**config.mk**
```make
export PLATFORM = ihp-sg13g2
export DESIGN_NAME = bram_loader_flat
export DESIGN_NICKNAME = d
export VERILOG_FILES = /design/src/rtl/io_pkg.sv /design/src/rtl/bram_loader_if.sv /design/src/rtl/uart_rx_byte.sv /design/src/rtl/bram_loader.sv /design/src/flat_wrapper.sv
export SDC_FILE = /design/constraint.sdc
export NUM_CORES = 1
export LEC_CHECK = 0
export BUFFER_PORTS_ARGS = -buffer_cell sg13g2_buf_2
export CAP_MARGIN = 20
export CORE_ASPECT_RATIO = 1.25
export CORE_UTILIZATION = 62
export DETAILED_ROUTE_END_ITERATION = 6
export GPL_ROUTABILITY_DRIVEN = 0
export GPL_TIMING_DRIVEN = 0
export PLACE_DENSITY = 0.87
export REMOVE_ABC_BUFFERS = 1
export SYNTH_ARGS = -nofsm -noshare
export SYNTH_HDL_FRONTEND = slang
export SYNTH_SLANG_ARGS = --single-unit
```
**constraint.sdc**
```tcl
create_clock -name clk_100 -period 3.02 [get_ports clk_100]
set_clock_uncertainty 0.2 [all_clocks]
set_input_delay 0.906 -clock clk_100 [delete_from_list [all_inputs] [get_ports clk_100]]
set_output_delay 0.906 -clock clk_100 [all_outputs]
set_load 0.05 [all_outputs]
```
**src/rtl/io_pkg.sv**
```systemverilog
`default_nettype none
// ============================================================================
//  Module      : io_pkg
//  Description : Shared UART bit-timing constants and receiver state encoding
//                for the serial I/O blocks (receive and transmit sides).
//  Revision    : 1.0 - initial release
// ============================================================================
package io_pkg;

    // 10 MHz clock at 115200 baud
    localparam int c_UART_CLKS_PER_BIT = 87;
    localparam int c_UART_DATA_BITS    = 8;

    typedef enum logic [1:0] {
        R_IDLE  = 2'd0,
        R_START = 2'd1,
        R_DATA  = 2'd2,
        R_STOP  = 2'd3
    } rx_state_t;

    // Last count of the half-bit wait that lands the sampler at bit centre.
    function automatic int half_bit_last(input int clks_per_bit);
        return (clks_per_bit >= 2) ? (clks_per_bit / 2) - 1 : 0;
    endfunction

endpackage
`default_nettype wire

```
**src/rtl/bram_loader_if.sv**
```systemverilog
`default_nettype none
// ============================================================================
//  Module      : bram_loader_if
//  Description : BRAM port-A write bus (address, data, one-cycle strobe).
//  Revision    : 1.0 - initial release
// ============================================================================
interface bram_loader_if;

    logic [15:0] addr_io;
    logic [15:0] data_out_io;
    logic        we_io;

    modport master (output addr_io, output data_out_io, output we_io);
    modport slave  (input  addr_io, input  data_out_io, input  we_io);

endinterface
`default_nettype wire

```
**src/rtl/uart_rx_byte.sv**
```systemverilog
`default_nettype none
// ============================================================================
//  Module      : uart_rx_byte
//  Description : 8N1 UART byte receiver: two-flop synchronizer, start-bit
//                glitch rejection, centre sampling, LSB-first shift register.
//                Dropping enable aborts any frame in progress.
//  Revision    : 1.0 - initial release
// ============================================================================
module uart_rx_byte
    import io_pkg::*;
#(
    parameter int CLKS_PER_BIT = c_UART_CLKS_PER_BIT
) (
    input  wire logic       clk_100,
    input  wire logic       rst_n,
    input  wire logic       rx,
    input  wire logic       enable,
    output logic [7:0]      byte_data,
    output logic            byte_valid,
    output logic            stop_err
);

    localparam int c_CNT_W = (CLKS_PER_BIT > 1) ? $clog2(CLKS_PER_BIT) : 1;
    localparam logic [c_CNT_W-1:0] c_FULL_LAST = c_CNT_W'(CLKS_PER_BIT - 1);
    localparam logic [c_CNT_W-1:0] c_HALF_LAST = c_CNT_W'(half_bit_last(CLKS_PER_BIT));
    localparam logic [2:0]         c_LAST_BIT  = 3'(c_UART_DATA_BITS - 1);

    logic               r_rx_meta;
    logic               r_rx_sync;
    rx_state_t          r_state;
    logic [c_CNT_W-1:0] r_cnt;
    logic [2:0]         r_bit;
    logic [7:0]         r_shift;
    logic               r_valid;
    logic               r_stop_err;

    // Bring the asynchronous line into the clock domain; resets to idle-high.
    always_ff @(posedge clk_100 or negedge rst_n) begin
        if (!rst_n) begin
            r_rx_meta <= 1'b1;
            r_rx_sync <= 1'b1;
        end else begin
            r_rx_meta <= rx;
            r_rx_sync <= r_rx_meta;
        end
    end

    // Frame receiver: start check at half bit, then one sample per bit time.
    always_ff @(posedge clk_100 or negedge rst_n) begin
        if (!rst_n) begin
            r_state    <= R_IDLE;
            r_cnt      <= '0;
            r_bit      <= '0;
            r_shift    <= '0;
            r_valid    <= 1'b0;
            r_stop_err <= 1'b0;
        end else begin
            r_valid    <= 1'b0;
            r_stop_err <= 1'b0;
            if (!enable) begin
                r_state <= R_IDLE;
                r_cnt   <= '0;
                r_bit   <= '0;
            end else begin
                case (r_state)
                    R_IDLE: begin
                        if (!r_rx_sync) begin
                            r_state <= R_START;
                            r_cnt   <= '0;
                        end
                    end
                    R_START: begin
                        if (r_cnt == c_HALF_LAST) begin
                            r_cnt   <= '0;
                            r_bit   <= '0;
                            // A line that is high again by mid-start was a glitch.
                            r_state <= r_rx_sync ? R_IDLE : R_DATA;
                        end else begin
                            r_cnt <= r_cnt + 1'b1;
                        end
                    end
                    R_DATA: begin
                        if (r_cnt == c_FULL_LAST) begin
                            r_cnt   <= '0;
                            r_shift <= {r_rx_sync, r_shift[7:1]};
                            if (r_bit == c_LAST_BIT) begin
                                r_state <= R_STOP;
                            end else begin
                                r_bit <= r_bit + 1'b1;
                            end
                        end else begin
                            r_cnt <= r_cnt + 1'b1;
                        end
                    end
                    R_STOP: begin
                        if (r_cnt == c_FULL_LAST) begin
                            r_cnt   <= '0;
                            r_state <= R_IDLE;
                            if (r_rx_sync) begin
                                r_valid <= 1'b1;
                            end else begin
                                r_stop_err <= 1'b1;
                            end
                        end else begin
                            r_cnt <= r_cnt + 1'b1;
                        end
                    end
                    default: begin
                        r_state <= R_IDLE;
                    end
                endcase
            end
        end
    end

    assign byte_data  = r_shift;
    assign byte_valid = r_valid;
    assign stop_err   = r_stop_err;

endmodule
`default_nettype wire

```
**src/rtl/bram_loader.sv**
```systemverilog
`default_nettype none
// ============================================================================
//  Module      : bram_loader
//  Description : Loads LOAD_WORDS big-endian 16-bit words received over UART
//                into BRAM port A, starting at address 0. Load is gated by
//                the ctrl_io_receive level; dropping it aborts and rewinds.
//  Revision    : 1.0 - initial release
// ============================================================================
module bram_loader
    import io_pkg::*;
#(
    parameter int CLKS_PER_BIT = c_UART_CLKS_PER_BIT,
    parameter int LOAD_WORDS   = 256
) (
    input  wire logic     clk_100,
    input  wire logic     rst_n,
    input  wire logic     rx,
    input  wire logic     ctrl_io_receive,
    bram_loader_if.master bram,
    output logic          busy,
    output logic          done,
    output logic          frame_err,
    output logic          led_rx
);

    // Address of the final word; 16-bit wrap makes a 65536-word load work.
    localparam logic [15:0] c_LAST_ADDR = 16'(LOAD_WORDS - 1);

    logic [7:0]  w_byte_data;
    logic        w_byte_valid;
    logic        w_stop_err;
    logic        w_rx_enable;

    logic        r_ctrl_d;
    logic        r_busy;
    logic        r_done;
    logic        r_frame_err;
    logic        r_have_hi;
    logic [7:0]  r_hi;
    logic [15:0] r_addr;
    logic [15:0] r_data;
    logic        r_we;
    logic        r_we_d;

    // Receiver only runs during a load; enable low doubles as the abort.
    assign w_rx_enable = r_busy & ctrl_io_receive;

    uart_rx_byte #(
        .CLKS_PER_BIT (CLKS_PER_BIT)
    ) u_rx (
        .clk_100    (clk_100),
        .rst_n      (rst_n),
        .rx         (rx),
        .enable     (w_rx_enable),
        .byte_data  (w_byte_data),
        .byte_valid (w_byte_valid),
        .stop_err   (w_stop_err)
    );

    // Load control, byte pairing and address sequencing; abort has priority.
    always_ff @(posedge clk_100 or negedge rst_n) begin
        if (!rst_n) begin
            r_busy    <= 1'b0;
            r_done    <= 1'b0;
            r_have_hi <= 1'b0;
            r_hi      <= '0;
            r_addr    <= '0;
            r_data    <= '0;
            r_we      <= 1'b0;
            r_we_d    <= 1'b0;
        end else begin
            r_we <= 1'b0;
            if (!ctrl_io_receive) begin
                r_busy    <= 1'b0;
                r_done    <= 1'b0;
                r_have_hi <= 1'b0;
                r_addr    <= '0;
                r_we_d    <= 1'b0;
            end else begin
                r_we_d <= r_we;
                if (!r_busy && !r_done) begin
                    r_busy <= 1'b1;
                end
                if (r_busy && w_byte_valid) begin
                    if (!r_have_hi) begin
                        r_hi      <= w_byte_data;
                        r_have_hi <= 1'b1;
                    end else begin
                        r_data    <= {r_hi, w_byte_data};
                        r_we      <= 1'b1;
                        r_have_hi <= 1'b0;
                    end
                end
                // Address still holds the written word's location during r_we.
                if (r_we && (r_addr == c_LAST_ADDR)) begin
                    r_done <= 1'b1;
                    r_busy <= 1'b0;
                end
                // Advance only after the address has been held for two cycles.
                if (r_we_d) begin
                    r_addr <= r_addr + 16'd1;
                end
            end
        end
    end

    // Sticky framing error, cleared when a new load is requested.
    always_ff @(posedge clk_100 or negedge rst_n) begin
        if (!rst_n) begin
            r_ctrl_d    <= 1'b0;
            r_frame_err <= 1'b0;
        end else begin
            r_ctrl_d <= ctrl_io_receive;
            if (ctrl_io_receive && !r_ctrl_d) begin
                r_frame_err <= 1'b0;
            end else if (w_stop_err && ctrl_io_receive) begin
                r_frame_err <= 1'b1;
            end
        end
    end

    assign bram.addr_io     = r_addr;
    assign bram.data_out_io = r_data;
    assign bram.we_io       = r_we;
    assign busy             = r_busy;
    assign done             = r_done;
    assign frame_err        = r_frame_err;
    assign led_rx           = r_busy;

endmodule
`default_nettype wire

```
**src/flat_wrapper.sv**
```systemverilog
// flat-port wrapper written by rule: the top's interface ports become plain ports
module bram_loader_flat import io_pkg::*;
#(
    parameter int CLKS_PER_BIT = c_UART_CLKS_PER_BIT,
    parameter int LOAD_WORDS   = 256
)
  (clk_100, rst_n, rx, ctrl_io_receive, busy, done, frame_err, led_rx, bram_addr_io, bram_data_out_io, bram_we_io);
  bram_loader_if bram_i ();
  input  wire logic clk_100;
  input  wire logic rst_n;
  input  wire logic rx;
  input  wire logic ctrl_io_receive;
  output logic busy;
  output logic done;
  output logic frame_err;
  output logic led_rx;
  output wire logic [$bits(bram_i.addr_io)-1:0] bram_addr_io;
  output wire logic [$bits(bram_i.data_out_io)-1:0] bram_data_out_io;
  output wire logic [$bits(bram_i.we_io)-1:0] bram_we_io;
  assign bram_addr_io = bram_i.addr_io;
  assign bram_data_out_io = bram_i.data_out_io;
  assign bram_we_io = bram_i.we_io;
  bram_loader #(.CLKS_PER_BIT(CLKS_PER_BIT), .LOAD_WORDS(LOAD_WORDS)) u_core (.clk_100(clk_100), .rst_n(rst_n), .rx(rx), .ctrl_io_receive(ctrl_io_receive), .bram(bram_i), .busy(busy), .done(done), .frame_err(frame_err), .led_rx(led_rx));
endmodule
```
==> results by group, run 1 <==
Clock network
  • Post-CTS Setup Repair Bufs: 0
  • CTS sink count: 71
  • Clock buffer depth: 2
  • CTS tree: done
  • Reg clk slew, reported paths: 0.03 ns
  • Cts bufs inserted: 17
  • H-tree levels: 4
  • Clk Latency, worst-skew pair: 0.33 ns
  • Root buf cell: buf_4

Timing
  • Max-fanout violation count: 1
  • Least-Margin Pin Slew: approximately 0.41 ns
  • Unrepaired setup endpoints after global routing: false
  • Final setup fails: 0
  • Hold Fails Final Rpt: 0
  • Final Cycle Share: between 60 and 70%
  • Slew Viols, Final: 0
  • Final min period: 1.93 ns
  • Setup TNS: 0 ns
  • Slew Limit Headroom: 83.8%
  • Post-route setup slack: around 1.1 ns
  • Max Clk Rate: 518 MHz

Cells and area
  • N_diodes: 0
  • Non-filler cells, final: 372
  • Final core utilization: between 70% and 80%
  • Final instance area: slightly below 0.007 mm^2
  • Layout Nets: around 370
  • Fill count: between 300 and 400
  • Area Growth Syn to Fin: 14.8%
  • Leading cell type in the layout, fill and taps excluded: dfrbpq_1
  • Commonest cells after routing, fill and taps aside: dfrbpq_1, buf_2, mux2_1, inv_1, buf_1
  • Share of cells above drive strength 1: between 15 and 20%

Pwr
  • LEAKAGE: 198 nW
  • Net Switching: 0.000281 W
  • Comb pwr share: 1.9%
  • Internal power: around 0.0017 W
  • Clock Power Share: between 30% and 40%
  • Switching Fraction: 14.3%
  • Power share of the sequential group: 64.7%
  • Power per cell area: 290 mW/mm^2
  • Peak supply drop: 3120 uV

Placement
  • Placed Instances: 345
  • Dpl ws: around 0.75 ns
  • Placed Instance Area: 0.00633 mm^2
  • Port bufs: 40
  • Post-DP HPWL: 7360 um

Route
  • Vias per cell: 6.38
  • Total Wirelength: 10200 um
  • Post-route ant nets: 0
  • DR WL/cell: 27.4 um
  • Drc violations: 0
  • Total iterations of the first detailed-routing run: 4
  • Drt initial violations: between 150 and 200
  • Routed vias: about 2400

Setup path
  • Flop2flop setup slack: between 1 and 1.5 ns
  • CP cell instances: buf_2, and2_1, nand3_1, buf_1, buf_1, mux2_1
  • Reg2reg start: u_core.u_rx.r_cnt[0]
  • Reg2reg path depth: 6
  • Crit path DAT: slightly below 2 ns
  • FF-to-FF End: u_core.u_rx.byte_data[5]
  • Worst-path fanout max: 8
  • Crit-path slowest cell: buf_1
  • Crit. End Element: flop
  • CP Launch Type: primary input
  • WP data required: 3.03 ns
  • Top Family by Delay on Critical Path: buffers and inverters
  • CP peak stage delay: 0.26 ns
  • Setup CP Type: in2reg
  • Buf/Inv on CP: 3
  • Most Frequent Cell on Critical Path: buf_1

GRT
  • Vias in the first global route: 2445
  • Initial antenna violation count: 0
  • Global route overflow: 0
  • Gr usage total: under 10%
  • First-pass GRT wire length: 16400 um
  • Largest net degree at the start of global routing: 17

Min path
  • Hold Startpoint: u_core.bram.we_io
  • Hold crit path type: reg2reg
  • Hold Crit Depth: 2
  • Hold path endpoint: u_core.r_we_d

Floorplan
  • Site Rows: 28
  • Initial core utilization: between 60% and 70%
  • Tapcells inserted: 0
  • Die ar.: 0.0176 mm^2
  • Die span in y: ~140 um
  • Core area: 0.00920 mm^2
  • I/O Pins: 41
  • Die width: 122 um

Yosys
  • Seq/Total Area, Yosys: 58.9%
  • Syn Area/Cell: 20.3 um^2
  • Post-Synthesis Cells: 291
  • Synthesis Warnings: 1
  • FF+latch count, synth: ~70
  • Mapped Area: 0.00591 mm^2
  • Unique masters post-synth: 33

Status
  • Failing checks: max-fanout violations
  • Status: complete, but fails checks

Run
  • Max Cap Viol: 0
==> synthesized netlist by cell type <==
library cell	instances	share of area [%]
a21o_1	2	0.43
a21oi_1	12	1.8
a221oi_1	4	0.98
a22oi_1	1	0.18
and2_1	4	0.61
and3_1	1	0.21
and4_1	2	0.49
buf_1	4	0.49
buf_2	4	0.61
buf_4	3	0.74
buf_8	1	0.40
dfrbpq_1	71	59
inv_1	19	1.8
mux2_1	34	10
mux2_2	1	0.34
nand2_1	14	1.7
nand2_2	1	0.18
nand2b_1	10	1.5
nand3_1	11	1.7
nand3b_1	3	0.64
nand4_1	8	1.5
nor2_1	23	2.8
nor2b_1	2	0.31
nor3_1	10	1.5
nor3_2	4	1.1
nor4_1	10	1.8
o21ai_1	10	1.5
or2_1	1	0.15
or3_1	3	0.64
or3_2	1	0.25
or4_1	2	0.49
xnor2_1	11	2.7
xor2_1	4	0.98
==> timing repair <==
item	4_1_cts	5_1_grt
hold endpoints to repair	1	0
hold buffers	1	0
resized for setup	0	0
endpoints found under the setup margin	0	0
==> final cells by class <==
cell class                 instances  area [um^2]  share of cell area, %
timing repair buffer              67          568                   8.37
clock buffer                      17          392                   5.78
multi-input combinational        189         2200                   32.4
inverter                          19          103                   1.52
clock inverter                     9         49.0                  0.722
sequential                        71         3480                   51.3
==> through the flow <==
step | total power, W | hold WS, ns
4_1_cts | 0.00198 | 0.0931
6_report | 0.00197 | 0.0935
5_1_grt | 0.00203 | 0.111
2_1_floorplan | 0.00130 | -0.0164
3_3_place_gp | 0.00132 | -0.0145
3_5_place_dp | 0.00132 | -0.0115
==> cell families (layout without fill, tap and decap cells) <==
logic type,after synthesis,after routing,synth area share (%)
and+or+nand+nor,110,110,17.7
muxes,35,35,10.8
AOI/OAI and AO/OA,29,29,4.97
DFF,71,71,58.9
buffers and inverters,31,112,3.99
xor gates and xnor gates,15,15,3.68
==> registers in the layout, indices dropped and copies added (netlist names), 2 cells and up <==
name and cells:
u_core.bram.addr_io 16, u_core.bram.data_out_io 16, u_core.r_hi 8, u_core.u_rx.byte_data 8
u_core.u_rx.r_cnt 7, u_core.u_rx.r_bit 3, u_core.u_rx.r_state 2
==> worst reg2reg max path, stage delays in order, from the launching register on <==
cell	delay (ns)
dfrbpq_1	0.20
buf_1	0.14
nand2b_1	0.18
nor3_2	0.23
nand2_2	0.13
buf_1	0.21
mux2_1	0.18
==> worst max path at each step <==
stage                               start                    endpoint  slack (ns)  depth (start not counted)
after floorplan           ctrl_io_receive  u_core.bram.data_out_io[0]        0.84                          3
after global placement    ctrl_io_receive  u_core.bram.data_out_io[6]        0.42                          4
after detailed placement  ctrl_io_receive  u_core.bram.data_out_io[9]        0.75                          6
after CTS                     u_core.busy                      led_rx        1.10                          1
after global routing      ctrl_io_receive  u_core.bram.data_out_io[1]        1.04                          6
final                     ctrl_io_receive  u_core.bram.data_out_io[8]        1.09                          6
==> routing by layer <==
| metal | vias up | global-route usage, % | routed length [um] |
|---|---|---|---|
| Metal4 | 2 | 0.0757 | 356 |
| Metal2 | 1074 | 22.1 | 5850 |
| Metal5 | - | 0 | 20 |
| Metal1 | 1232 | - | - |
| Metal3 | 66 | 11.9 | 3950 |
==> power groups by stage <==
stage	clock (W)	sequential (W)	combinational, W
after floorplan	0	0.00129	0.00000946
after global placement	0	0.00129	0.0000288
after detailed placement	0	0.00129	0.0000367
after CTS	0.000669	0.00127	0.0000380
after global routing	0.000714	0.00127	0.0000419
final	0.000658	0.00127	0.0000378
Note: power is estimated with default switching activity, not from simulation.
==> inputs of run 2 (changes only) <==
ABC_AREA = 1   (was not set)
CORE_UTILIZATION = 51   (was 62)
PLACE_DENSITY = 0.77   (was 0.87)
clock period = 1.6 ns   (was 3.02 ns; I/O delays follow)
==> results by group, run 2 <==
Min path
  • Hold crit path type: reg2reg
  • Hold path endpoint: u_core.u_rx.r_rx_sync
  • Hold Startpoint: u_core.u_rx.r_rx_meta
  • Hold Crit Depth: 0 (-2)

Setup path
  • Flop2flop setup slack: 0.04 ns (-1.39 ns)
  • Reg2reg start: u_core.bram.addr_io[1]
  • CP Launch Type: flop
  • Setup CP Type: reg2reg
  • WP data required: 1.61 ns (-1.42 ns)
  • Crit path DAT: 1.57 ns (-0.37 ns)
  • Worst-path fanout max: 4 (-4)
  • Reg2reg path depth: 9 (+3)
  • FF-to-FF End: u_core.bram.addr_io[15]
  • Crit. End Element: flop

Route
  • Post-route ant nets: 0 (unchanged)
  • Drt initial violations: 186 (+13%)
  • Vias per cell: 5.80 (-9.1%)
  • Total iterations of the first detailed-routing run: 4 (unchanged)
  • Routed vias: 2455 (+3.4%)
  • DR WL/cell: 22.1 um (-19%)
  • Total Wirelength: 9350 um (-8.1%)
  • Drc violations: 0 (unchanged)

Floorplan
  • Core area: 0.0105 mm^2 (+14%)
  • Tapcells inserted: 0 (unchanged)
  • Site Rows: 30 (+7.1%)
  • Die width: 128 um (+4.7%)
  • Initial core utilization: 52.5% (-12 points)
  • I/O Pins: 41 (unchanged)
  • Die span in y: 151 um (+4.9%)
  • Die ar.: 0.0194 mm^2 (+9.8%)

Pwr
  • LEAKAGE: 280 nW (+41%)
  • Power per cell area: 561 mW/mm^2 (+93%)
  • Peak supply drop: 5390 uV (+73%)

Yosys
  • Synthesis Warnings: 1 (unchanged)
  • Synth top area share: 63.0% (+4.2 points)
  • FF+latch count, synth: 71 (unchanged)
  • Synth top cells by count: dfrbpq_1, nor2_1, inv_1
  • Count leader, synth: dfrbpq_1
  • Synth Flop Type: dfrbpq_1
  • Top cells by area, synth: dfrbpq_1, nor2_1, nand2_1, inv_1, o21ai_1
  • Seq/Total Area, Yosys: 63.0% (+4.2 points)
  • Cell taking the most area after synthesis: dfrbpq_1
  • Unique masters post-synth: 24 (-27%)
  • Post-Synthesis Cells: 315 (+8.2%)
  • Syn Area/Cell: 17.5 um^2 (-14%)
  • Mapped Area: 0.00552 mm^2 (-6.6%)

Timing
  • Final setup fails: 0 (unchanged)
  • Max-fanout violation count: 1 (unchanged)
  • Post-route setup slack: 0.0423 ns (-1.05 ns)
  • Final Cycle Share: 97.4%
  • Hold Fails Final Rpt: 0 (unchanged)
  • Final min period: 1.56 ns
  • Max Clk Rate: 642 MHz
  • Slew Viols, Final: 0 (unchanged)
  • Unrepaired setup endpoints after global routing: true
  • Slew Limit Headroom: 90.8% (+7.0 points)
  • Least-Margin Pin Slew: 0.232 ns (-0.176 ns)

Clock network
  • Root buf cell: buf_4
  • H-tree levels: 4 (unchanged)
  • Reg clk slew, reported paths: 0.03 ns (about the same)
  • # hold bufs at CTS: 0 (-1)
  • Clock buffer depth: 2 (unchanged)
  • Cts bufs inserted: 17 (unchanged)
  • CTS sink count: 71 (unchanged)
  • CTS tree: done
  • Clk Latency, worst-skew pair: 0.33 ns (about the same)

GRT
  • Global route overflow: 0 (unchanged)
  • Gr usage total: 6.87% (-1.4 points)
  • Largest net degree at the start of global routing: 17 (unchanged)
  • First-pass GRT wire length: 14800 um (-9.3%)
  • Initial antenna violation count: 0 (unchanged)
  • Vias in the first global route: 2429 (-0.65%)

Cells and area
  • Multi-input logic area: 0.00176 mm^2 (-20%)
  • Fill count: 513 (+41%)
  • Leading cell type in the layout, fill and taps excluded: dfrbpq_1
  • N_diodes: 0 (unchanged)
  • Commonest cells after routing, fill and taps aside: dfrbpq_1, inv_1, buf_1, nor2_1, buf_2
  • Register area: 0.00349 mm^2 (+0.26%)
  • Final core utilization: 63.6% (-10 points)
  • Area Growth Syn to Fin: 21.0%
  • Layout Nets: 420 (+14%)
  • Non-filler cells, final: 423 (+14%)
  • Share of cells above drive strength 1: 19.9% (+2.7 points)

Run
  • Max Cap Viol: 0 (unchanged)

Placement
  • Dpl ws: -0.632 ns (-1.38 ns)
  • Post-DP HPWL: 6750 um (-8.2%)
  • Placed Instances: 372 (+7.8%)
  • Port bufs: 40 (unchanged)

Status
  • Status: complete, but fails checks
  • Failing checks: max-fanout violations
-- run 2: cell types whose count changed after synthesis, sizes merged, moves of 11 or more --
cell and delta:
mux2 -27, inv +26, nand2 +25, nor2 +23
o21ai +15, nor3 +11, xnor2 -11
-- run 2: report_power, final --
part / switching (W) / internal (W)
clock network: 0.000465 / 0.000769
logic: 0.0000592 / 0.0000227
registers: 0.0000115 / 0.00242
total: 0.000536 / 0.00321
-- run 2: layout make-up --
| cell class | count | area share (%) |
|---|---|---|
| Timing Repair Buffer | 90 | 11.1 |
| Clock buffer | 17 | 5.87 |
| Sequential cell | 71 | 52.2 |
| Clock inverter | 9 | 0.733 |
| Multi-Input combinational cell | 191 | 26.3 |
| Inverter | 45 | 3.72 |
-- run 2: kinds of logic (layout without fill, tap and decap cells) --
kind of cell,count (synthesis),count (layout),share of synthesized area (%)
simple gates,136,136,21.0
flops,71,71,63.0
buf+inv,53,161,5.52
compound gates,47,47,7.79
mux,8,8,2.63
-- run 2: repair_timing --
| action | in CTS | in global routing |
|---|---|---|
| endpoints found under the setup margin | 23 | 17 |
| pin swaps | 4 | 11 |
| resized for setup | 4 | 15 |
| setup buffers | 4 | 22 |
| hold endpoints to repair | 0 | 0 |
| gates cloned | 0 | 0 |
-- run 2: per-layer routing --
metal	global-route usage, %	routed length [um]	up-vias	share of wire [%]
Metal5	0	0	-	0
Metal4	0	223	0	2.4
Metal3	10.5	3900	50	42
Metal2	17.5	5230	1113	56
Metal1	-	-	1292	-
-- run 2: metrics by stage --
stage / setup TNS (ns) / power [W] / cell area [um^2] / hold WS (ns)
after floorplan: -2.68 / 0.00249 / 5460 / -0.0164
after detailed placement: -14.45 / 0.00253 / 6000 / -0.00820
after CTS: 0 / 0.00377 / 6480 / 0.000527
after global placement: -25.44 / 0.00252 / 5820 / -0.0153
final: 0 / 0.00375 / 6680 / 0.0000968
after global routing: -0.211 / 0.00386 / 6680 / 0.0111
-- run 2: worst max-delay path by stage --
stage	cells after the start	end	slack [ns]	startpoint
2_1_floorplan	3	u_core.bram.data_out_io[10]	-0.19	u_core.busy
3_3_place_gp	4	u_core.bram.data_out_io[15]	-0.53	ctrl_io_receive
3_5_place_dp	14	u_core.u_rx.r_cnt[6]	-0.63	ctrl_io_receive
4_1_cts	10	u_core.u_rx.byte_data[5]	0.008	ctrl_io_receive
5_1_grt	16	u_core.bram.addr_io[2]	-0.09	u_core.bram.addr_io[2]
6_report	9	u_core.bram.addr_io[15]	0.04	u_core.bram.addr_io[1]
-- run 2: worst max-delay path, cell delays in order (launching register included) --
cell,delay [ns]
dfrbpq_2,0.20
nand2_2,0.07
nor2b_2,0.07
nand4_1,0.20
nor3_2,0.15
nand4_1,0.18
nor3_2,0.17
nand2_2,0.09
nand2_2,0.03
nor2b_2,0.09
